<file path="src/rtl/seq_restoring_divider.sv">
// Multi-cycle unsigned restoring divider: one quotient bit per clock after a
// start/busy/done handshake. Divide-by-zero finishes immediately with a flag.
module seq_restoring_divider #(
    parameter int WIDTH = 8
) (
    input  logic             clk,
    input  logic             rst_n,
    input  logic             start,
    input  logic [WIDTH-1:0] dividend,
    input  logic [WIDTH-1:0] divisor,
    output logic             busy,
    output logic             done,
    output logic [WIDTH-1:0] quotient,
    output logic [WIDTH-1:0] remainder,
    output logic             div_by_zero
);

    localparam int CNT_W = $clog2(WIDTH + 1);

    localparam logic [1:0] S_IDLE = 2'd0;
    localparam logic [1:0] S_RUN  = 2'd1;
    localparam logic [1:0] S_DONE = 2'd2;

    logic [1:0]       state_q, state_d;
    logic [WIDTH-1:0] part_q, part_d;
    logic [WIDTH-1:0] shq_q, shq_d;
    logic [WIDTH-1:0] dvsr_q, dvsr_d;
    logic [CNT_W-1:0] cnt_q, cnt_d;
    logic [WIDTH-1:0] quot_q, quot_d;
    logic [WIDTH-1:0] rem_q, rem_d;
    logic             dbz_q, dbz_d;
    logic [WIDTH:0]   step;

    // Returns {no_borrow, next partial remainder}. The trial subtract is
    // WIDTH+1 bits wide (A + ~B + 1), so its carry-out means T >= divisor.
    function automatic logic [WIDTH:0] restore_step(
        input logic [WIDTH-1:0] r,
        input logic             q_msb,
        input logic [WIDTH-1:0] d
    );
        logic [WIDTH:0]   t;
        logic [WIDTH+1:0] s;
        t = {r, q_msb};
        s = {1'b0, t} + {1'b0, ~{1'b0, d}} + {{(WIDTH + 1){1'b0}}, 1'b1};
        if (s[WIDTH+1]) begin
            return {1'b1, s[WIDTH-1:0]};
        end
        return {1'b0, t[WIDTH-1:0]};
    endfunction

    always_comb begin
        state_d = state_q;
        part_d  = part_q;
        shq_d   = shq_q;
        dvsr_d  = dvsr_q;
        cnt_d   = cnt_q;
        quot_d  = quot_q;
        rem_d   = rem_q;
        dbz_d   = dbz_q;
        step    = '0;

        case (state_q)
            S_IDLE, S_DONE: begin
                if (start) begin
                    dvsr_d = divisor;
                    if (divisor == '0) begin
                        state_d = S_DONE;
                        quot_d  = '1;
                        rem_d   = dividend;
                        dbz_d   = 1'b1;
                    end else begin
                        state_d = S_RUN;
                        part_d  = '0;
                        shq_d   = dividend;
                        cnt_d   = CNT_W'(WIDTH);
                    end
                end else if (state_q == S_DONE) begin
                    state_d = S_IDLE;
                end
            end
            S_RUN: begin
                step   = restore_step(part_q, shq_q[WIDTH-1], dvsr_q);
                part_d = step[WIDTH-1:0];
                shq_d  = {shq_q[WIDTH-2:0], step[WIDTH]};
                cnt_d  = cnt_q - 1'b1;
                // Published results stay frozen during RUN; they update only here.
                if (cnt_q == CNT_W'(1)) begin
                    state_d = S_DONE;
                    quot_d  = {shq_q[WIDTH-2:0], step[WIDTH]};
                    rem_d   = step[WIDTH-1:0];
                    dbz_d   = 1'b0;
                end
            end
            default: state_d = S_IDLE;
        endcase
    end

    always_ff @(posedge clk or negedge rst_n) begin
        if (!rst_n) begin
            state_q <= S_IDLE;
            part_q  <= '0;
            shq_q   <= '0;
            dvsr_q  <= '0;
            cnt_q   <= '0;
            quot_q  <= '0;
            rem_q   <= '0;
            dbz_q   <= 1'b0;
        end else begin
            state_q <= state_d;
            part_q  <= part_d;
            shq_q   <= shq_d;
            dvsr_q  <= dvsr_d;
            cnt_q   <= cnt_d;
            quot_q  <= quot_d;
            rem_q   <= rem_d;
            dbz_q   <= dbz_d;
        end
    end

    assign busy        = (state_q == S_RUN);
    assign done        = (state_q == S_DONE);
    assign quotient    = quot_q;
    assign remainder   = rem_q;
    assign div_by_zero = dbz_q;

endmodule
</file>
<file path="config.mk">
export PLATFORM = asap7
export DESIGN_NAME = seq_restoring_divider
export DESIGN_NICKNAME = d
export VERILOG_FILES = /design/src/rtl/seq_restoring_divider.sv
export SDC_FILE = /design/constraint.sdc
export NUM_CORES = 1
export LEC_CHECK = 0
export BUFFER_PORTS_ARGS = -buffer_cell BUFx2_ASAP7_75t_R
export CORE_ASPECT_RATIO = 0.8
export CORE_MARGIN = 0.75
export CORE_UTILIZATION = 63
export CORNER = BC
export DETAILED_ROUTE_END_ITERATION = 8
export PLACE_DENSITY = 0.95
export SLEW_MARGIN = 20
export SYNTH_ARGS = -nofsm -noshare
export SYNTH_HDL_FRONTEND = slang
export SYNTH_SLANG_ARGS = --single-unit
</file>
<file path="constraint.sdc">
# times in ps, capacitances in fF
create_clock -name clk -period 620 [get_ports clk]
set_input_delay 31 -clock clk [delete_from_list [all_inputs] [get_ports clk]]
set_output_delay 31 -clock clk [all_outputs]
set_load 0.5 [all_outputs]
</file>
=== After elaboration in Yosys (flattened, before gate mapping) ===
Index checks and enable logic that the tools add are counted.

* Register bits after elaboration: 47
* Input port bits: 19
* Output and inout bits: 19
* Logic and storage cells: 58

* Add/subtract/negate cells: 3
* Equality and inequality tests: 8
* Multiplexer cells: 30
* Bitwise logic cells: 1
* Reductions and logical operators: 8

{| class="wikitable"
|+ Operators by type and width
! operator !! count
|-
| 8-bit two-way mux || 10
|-
| 8-bit case mux with 2 select lines || 4
|-
| 9-bit two-way mux || 2
|-
| 10-bit by 1-bit adder with 10-bit output (second input constant) || 1
|-
| 9-bit by 9-bit adder with 10-bit output || 1
|-
| 8-bit inverter with 9-bit output || 1
|-
| 8-bit zero test || 1
|-
| 2-bit two-way mux || 4
|-
| 4-bit two-way mux || 2
|-
| 4-bit case mux with 2 select lines || 1
|-
| 2-bit inequality test (second input constant) || 3
|-
| 1-bit two-way mux || 5
|-
| 4-bit by 1-bit == test with 1-bit output (second input constant) || 1
|-
| 2-bit case mux with 2 select lines || 1
|-
| 2-bit AND reduction || 2
|-
| 4-bit AND reduction || 1
|-
| 4-bit by 1-bit subtractor with 4-bit output (second input constant) || 1
|-
| 3-bit inequality test (second input constant) || 1
|-
| 3-bit AND reduction || 1
|-
| 2-bit by 1-bit == test with 1-bit output (second input constant) || 1
|-
| 2-bit == test (second input constant) || 1
|-
| 2-bit zero test || 1
|-
| 2-bit by 1-bit inequality test with 1-bit output (second input constant) || 1
|-
| 1-bit case mux with 2 select lines || 1
|-
| other kinds (2) || 2
|}

=== Longest topological paths before layout ===
Gate-level depths: netlist of the first run.

* Word-level depth: 8
* Mapped depth: 9
* Mapped depth without buffers: 9

=== Least setup slack after synthesis of the first run ===
Ideal clock, no wire load.

* Path type: flip-flop to flip-flop
* Start point: reg dvsr_q[2]
* End point: reg rem_q[6], in the netlist remainder[6]
* Library setup time: 15.4 ps
* Arrival: 211.6 ps
* Setup slack: 393.0 ps
* Stages on the path, launching flop included: 9
* Clock period less this slack: 227.0 ps
* Cell sequence: DFFASRHQNx1 > INVx2 > AND2x2 > OA222x2 > AOI211x1 > BUFx3 > OR4x1 > OA211x2 > AOI22x1

* Longest elaborated chain between the ends: 8
* Elaborated cells between the ends (all ways): 9

{| class="wikitable"
|+ RTL lines
! element !! line !! text
|-
| start, declared || 27 || <nowiki>logic [WIDTH-1:0] dvsr_q, dvsr_d;</nowiki>
|-
| start signal, assigned || 112 || <nowiki>dvsr_q <= dvsr_d;</nowiki>
|-
| 8-bit inverter with 9-bit output (*) || 44 || <nowiki>s = {1'b0, t} + {1'b0, ~{1'b0, d}} + {{(WIDTH + 1){1'b0}}, 1'b1};</nowiki>
|-
| 9-bit by 9-bit adder with 10-bit output (*) || 44 ||
|-
| 10-bit by 1-bit adder with 10-bit output (*) || 44 ||
|-
| 1-bit two-way mux || 45 || <nowiki>if (s[WIDTH+1]) begin</nowiki>
|-
| 1-bit two-way mux || 62 || <nowiki>case (state_q)</nowiki>
|-
| 9-bit two-way mux (*) || 48 || <nowiki>return {1'b0, t[WIDTH-1:0]};</nowiki>
|-
| 8-bit two-way mux (*) || 87 || <nowiki>if (cnt_q == CNT_W'(1)) begin</nowiki>
|-
| 8-bit case mux with 2 select lines (*) || 62 ||
|-
| end signal, assigned || 115 || <nowiki>rem_q <= rem_d;</nowiki>
|-
| end, declared || 30 || <nowiki>logic [WIDTH-1:0] rem_q, rem_d;</nowiki>
|}

Every way passes the cells marked *; elsewhere a longest branch is shown, timed or not. The select of a mux whose other input is x is not followed.
A chain may end at the register's enable or synchronous reset.

=== Final worst setup path of the first run ===
* Start point: reg state_q[0]
* End point: out busy

* Longest elaborated chain between the ends: 1

{| class="wikitable"
|+ RTL lines
! element !! line !! text
|-
| start, declared || 24 || <nowiki>logic [1:0] state_q, state_d;</nowiki>
|-
| start signal, assigned || 109 || <nowiki>state_q <= state_d;</nowiki>
|-
| 2-bit by 1-bit == test with 1-bit output || 120 || <nowiki>assign busy = (state_q == S_RUN);</nowiki>
|-
| end, declared || 11 || <nowiki>output logic busy,</nowiki>
|}

Every way passes these cells.

==> flow_summary.json, run 1 <==
{
  "synth_top_area_cell": "DFFASRHQNx1",
  "postCtsSetupBuffers": 0,
  "hold_slack_ps": 2.99,
  "grt_pass1_wl_mm": 1.24,
  "clkTransAtPathRegs_ps": 32,
  "portBuffers": 37,
  "routedLengthm2_um": 248,
  "netSwitchingPower_mw": 0.308,
  "maxCapViolCount": 0,
  "placed_cells": 402,
  "rsz0062_at_grt": "no",
  "synth_cell_types": 38,
  "synth-seq-cells": 47,
  "top_layer_used": "M5",
  "io_pins": 38,
  "p_total_mw": 0.762,
  "antenna_cells": 0,
  "pre_cts_ws_ps": 308,
  "rows": 26,
  "fin_crit_sh_pct": 53.6,
  "drive_above_1_share_pct": 28.3,
  "ctsHoldBuffers": 0,
  "num-fill-cells": 277,
  "ys_top_cells_by_count": "DFFASRHQNx1 (47), INVx1 (43), AO21x1 (22), AND3x1 (17)",
  "p_per_area_mw_per_mm2": 16600,
  "yosys.cell_count.top_type": "DFFASRHQNx1",
  "postRouteAntennaNets": 0,
  "synthAdderAreaFrac_pct": 1.18,
  "h-tree-depth": 2,
  "fmaxAchievable_ghz": 3.01,
  "clockPowerShare_pct": 10.7,
  "relSlewSlack_pct": 49.7,
  "track_usage_pct": 10.8,
  "tns_ps": 0,
  "die_w_um": 10.4,
  "syn-cell-area_sq_um": 39.5,
  "start_util_pct": 64.0,
  "cts-resized-gates": 0,
  "worstPathArrival_ps": 301,
  "vias": 2894,
  "path_max_fanout": 24,
  "cp-end-kind": "primary output",
  "grt-ovfl-total": 0,
  "tightest_slew_ps": 161,
  "stdcell_count": 412,
  "worstSetupPathType": "register to primary output",
  "synth_comb_area_leader": "compound AO/OA/AOI/OAI gates",
  "yosysWarnings": 1,
  "slew_viol_final": 0,
  "wl_m3_um": 382,
  "p_int_mw": 0.454,
  "vias_per_cell": 7.02,
  "drc": 0,
  "die_area_sq_um": 88.9,
  "ys_top_cells_by_area": "DFFASRHQNx1 (45%), AO21x1 (4.9%), INVx1 (4.8%)",
  "cp-start-kind": "register",
  "synth-simple-area-share_pct": 17.6,
  "clock_latency_ps": 42,
  "period_minus_slack_ps": 332,
  "fin_ws_ps": 288,
  "clock_skew_ps": 4.30,
  "route.m4.wl_um": 109,
  "cts.sinks": 47,
  "drt-pass1-iter-count": 4,
  "nNetsFinal": 379,
  "hold_viol_final": 0,
  "synthCells": 278,
  "combinationalPowerShare_pct": 57.8,
  "grt_max_degree": 48,
  "pwr-share-seq_pct": 31.5,
  "synth_xor_area_share_pct": 4.57,
  "synth-compound-area-share_pct": 23.6,
  "dp_hpwl_um": 568,
  "root_buffer": "BUFx2",
  "status": "finished clean",
  "core_area_sq_um": 61.8,
  "wl_um": 761,
  "p_leak_nw": 23.5,
  "ys_seq_area_share_pct": 45.1,
  "ys.flop_type": "DFFASRHQNx1",
  "syn_area_per_cell_sq_um": 0.142,
  "cts_tree": "built",
  "wire_per_inst_um": 1.85,
  "crit_required_ps": 589,
  "vdd_drop_max_mv": 4.39,
  "grt_pass1_vias": 2639,
  "setup_viol": 0,
  "synthArstFlopShare_pct": 100,
  "drtIter0Drc": 82,
  "area_delta_synth_final_pct": 16.5,
  "swShare_pct": 40.4,
  "yosys.area.top_type_share_pct": 45.1,
  "place_congestion": 0.556,
  "hp-class": "input pin to register",
  "clockBufferDepth": 2,
  "cts_buffers": 5,
  "die_y_um": 8.59
}
==> cells by family after synthesis <==
kind of cell               after synthesis
xor gates and xnor gates                11
buffers and inverters                   58
AOI/OAI and AO/OA                       81
adders and majority gates                3
and+or+nand+nor                         77
other                                    1
DFF                                     47
==> critical path, cell delays in order, from the launching register on <==
cell and delay [ps]:
DFFASRHQNx1 63, INVx1 29, NAND2x1 57, INVx1 72
BUFx2 32
==> stage by stage <==
step / cell area, sq um / utilization, %
6_report: 46.1 / 74.5
5_1_grt: 46.1 / 74.5
4_1_cts: 45.9 / 74.3
3_5_place_dp: 44.8 / 72.6
3_3_place_gp: 44.8 / 72.6
2_1_floorplan: 41.6 / -
==> area by class of cell <==
type,count,area [sq um],share of cell area [%]
timing repair buffer,39,2.84,6.17
tie,47,2.06,4.46
inverter,47,2.20,4.78
sequential,47,17.8,38.7
tap,52,1.52,3.29
clock buffer,8,1.06,2.31
multi-input combinational,172,18.6,40.3
==> power by group through the flow <==
stage / clock network [mW] / logic [mW] / registers (mW)
after floorplan: 0 / 0.394 / 0.234
after global placement: 0 / 0.429 / 0.242
after detailed placement: 0 / 0.436 / 0.243
after CTS: 0.0813 / 0.438 / 0.240
after global routing: 0.0845 / 0.460 / 0.244
final: 0.0814 / 0.441 / 0.240
==> flip-flops by register name, indices dropped and copies added, names as in the netlist <==
name and flops:
remainder 8, div_by_zero 1, dvsr_q 8, quotient 8, shq_q 8, part_q 8, cnt_q 4, state_q 2
==> routing by layer <==
| metal | up-vias | track usage (%) |
|---|---|---|
| M4 | 30 | 2.70 |
| M2 | 1533 | 25.9 |
| M3 | 273 | 21.2 |
| M5 | 0 | 2.78 |
| M6 | 0 | 0 |
| M7 | - | 0 |
| M1 | 1058 | - |
==> placed cells by master (no fill, tap or decap), types with 11 or more instances in the layout <==
master and n:
AO21x1 22, AND2x2 13, INVx1 43, AOI21x1 11, TIEHIx1 47, AND3x1 17, BUFx2 44, DFFASRHQNx1 47
NOR2x1 13, OR3x1 13
==> worst paths after layout <==
path	startpoint	endpoint	cells past startpoint	slack [ps]
setup / recovery	state_q[0]	busy	4	288
hold / removal	dividend[5]	remainder[5]	3	3
min in group asynchronous	rst_n	dvsr_q[7]	1	10
hold reg to reg	remainder[5]	remainder[5]	1	39
setup reg to reg	state_q[0]	remainder[0]	7	298
max in group asynchronous	rst_n	part_q[2]	1	571
(Power assumes the default switching activity.)
==> run 2: changes to the inputs <==
--- a/config.mk
+++ b/config.mk
@@ -8,10 +8,10 @@
 export BUFFER_PORTS_ARGS = -buffer_cell BUFx2_ASAP7_75t_R
 export CORE_ASPECT_RATIO = 0.8
 export CORE_MARGIN = 0.75
-export CORE_UTILIZATION = 63
+export CORE_UTILIZATION = 58
 export CORNER = BC
 export DETAILED_ROUTE_END_ITERATION = 8
-export PLACE_DENSITY = 0.95
+export PLACE_DENSITY = 0.89
 export SLEW_MARGIN = 20
 export SYNTH_ARGS = -nofsm -noshare
 export SYNTH_HDL_FRONTEND = slang
==> constraint.sdc (replaced) <==
# times in ps, capacitances in fF
create_clock -name clk -period 320 [get_ports clk]
set_input_delay 16 -clock clk [delete_from_list [all_inputs] [get_ports clk]]
set_output_delay 16 -clock clk [all_outputs]
set_load 0.5 [all_outputs]
==> run 2 against run 1 <==
Against the previous run:
- the flow now finishes with violations (hold timing)
- flip-flop and latch count stayed put
- sequential share of layout area is 1.1 points lower
- wire length is 0.79% higher
- die area is 7.2% higher
- final cell count is 5.3% higher
- critical endpoint unchanged
- largest power group unchanged
- highest routed layer unchanged
==> flow_summary.json, run 2 (same netlist as run 1, synthesis figures left out) <==
{
  "status": "finished, violations left",
  "failed_checks": "hold timing",
  "io_pins": 38,
  "tightest_slew_ps": 172,
  "slew_viol_final": 0,
  "cts_buffers": 5,
  "die_area_sq_um": 95.3,
  "fin_util_pct": 70.8,
  "placed_cells": 408,
  "rr_endpoint": "remainder[0]",
  "cp-endpoint": "busy",
  "grt_pass1_vias": 2719,
  "path_cells": "INVx1 > NAND2x1 > INVx1 > BUFx3 > BUFx2",
  "vias": 3009,
  "drtIter0Drc": 71,
  "wl_um": 767,
  "grt_max_degree": 48,
  "antenna_cells": 0,
  "timing.rr.start": "state_q[0]",
  "maxCapViolCount": 0,
  "cts-resized-gates": 0,
  "cpMaxStageDelayCell": "DFFASRHQNx1",
  "die_y_um": 8.89,
  "worstSetupPathType": "register to primary output",
  "fin_ws_ps": 43.4,
  "p_leak_nw": 24.2,
  "layout_commonest_cell": "BUFx2",
  "crit_start": "state_q[0]",
  "reg2reg_slack_ps": 48,
  "portBuffers": 37,
  "period_minus_slack_ps": 277,
  "track_usage_pct": 10.5,
  "nNetsFinal": 400,
  "wire_per_inst_um": 1.77,
  "worstPathArrival_ps": 261,
  "postRouteAntennaNets": 0,
  "cp-end-kind": "primary output",
  "fmaxAchievable_ghz": 3.62,
  "rsz0062_at_grt": "no",
  "vdd_drop_max_mv": 8.43,
  "grt-ovfl-total": 0,
  "final_cell_mix": "BUFx2 (61), DFFASRHQNx1 (47), TIEHIx1 (47)",
  "dp_hpwl_um": 575,
  "p_per_area_mw_per_mm2": 30600,
  "clock_latency_ps": 41,
  "path_common_cell": "INVx1",
  "drt-pass1-iter-count": 4,
  "path_max_fanout": 14,
  "r2r_cells": 7,
  "area_delta_synth_final_pct": 19.9,
  "pre_cts_ws_ps": 57.9,
  "drc": 0,
  "tns_ps": 0,
  "h-tree-depth": 2,
  "stdcell_count": 434,
  "fin_crit_sh_pct": 86.4,
  "die_w_um": 10.7,
  "crit_required_ps": 304,
  "hp-class": "input pin to asynchronous set/reset pin",
  "root_buffer": "BUFx2",
  "ctsHoldBuffers": 17,
  "cp-start-kind": "register",
  "core_area_sq_um": 66.9,
  "setup_viol": 0,
  "vias_per_cell": 6.93,
  "postCtsSetupBuffers": 0,
  "hold_viol_final": 5,
  "cts_tree": "built",
  "grt_pass1_wl_mm": 1.26,
  "start_util_pct": 59.1,
  "drive_above_1_share_pct": 32.1,
  "clock_skew_ps": 3.94,
  "rows": 27,
  "clkTransAtPathRegs_ps": 30,
  "clockBufferDepth": 2,
  "cts.sinks": 47,
  "hold_slack_ps": -9.67,
  "cp_slowest_stage_delay_ps": 61,
  "relSlewSlack_pct": 46.1,
  "place_congestion": 0.563
}
run 2: changes by cell type in the layout (fill, tap and decap cells not counted), sizes merged:
| cell | before | now |
|---|---|---|
| BUF | 47 | 67 |
run 2: where the power goes:
part	internal (mW)	switching, mW
sequential	0.365	0.100
clock	0.0565	0.0674
combinational	0.439	0.424
total	0.860	0.592
run 2: worst min path at each step:
| stage | slack (ps) | cells past startpoint | endpoint |
|---|---|---|---|
| global route | 0.3 | 3 | dvsr_q[4] |
| finish | -10 | 1 | dvsr_q[7] |
| CTS | 1 | 3 | dvsr_q[4] |
| floorplan | -0.9 | 0 | cnt_q[0] |
| detailed placement | 32 | 2 | dvsr_q[5] |
| global placement | 32 | 2 | dvsr_q[6] |
run 2: final cells by class:
cell class | instances | area [sq um]
Clock buffer | 7 | 0.773
Fill cell | 349 | 19.5
Inverter | 47 | 2.20
Multi-Input combinational cell | 172 | 18.6
Sequential cell | 47 | 17.8
Tap cell | 54 | 1.57
Tie cell | 47 | 2.06
Timing Repair Buffer | 60 | 4.43
run 2: worst max-delay path: cells and delay by family, from the launching register on:
family / cells / cell delay (ps)
DFF: 1 / 61
and+or+nand+nor: 1 / 40
buffers and inverters: 4 / 116
run 2: metal layers:
metal	global-route usage (%)	up-vias	wire, um
M7	0	-	0
M6	0	0	0
M5	2.81	0	24
M4	2.87	33	101
M3	20.3	252	375
M2	25.7	1626	266
M1	-	1098	-
run 2: through the flow:
step | cell area (sq um) | power, mW
after floorplan | 41.6 | 1.22
after global placement | 45.3 | 1.31
after detailed placement | 45.3 | 1.32
after CTS | 47.3 | 1.45
after global routing | 47.4 | 1.51
final | 47.4 | 1.45
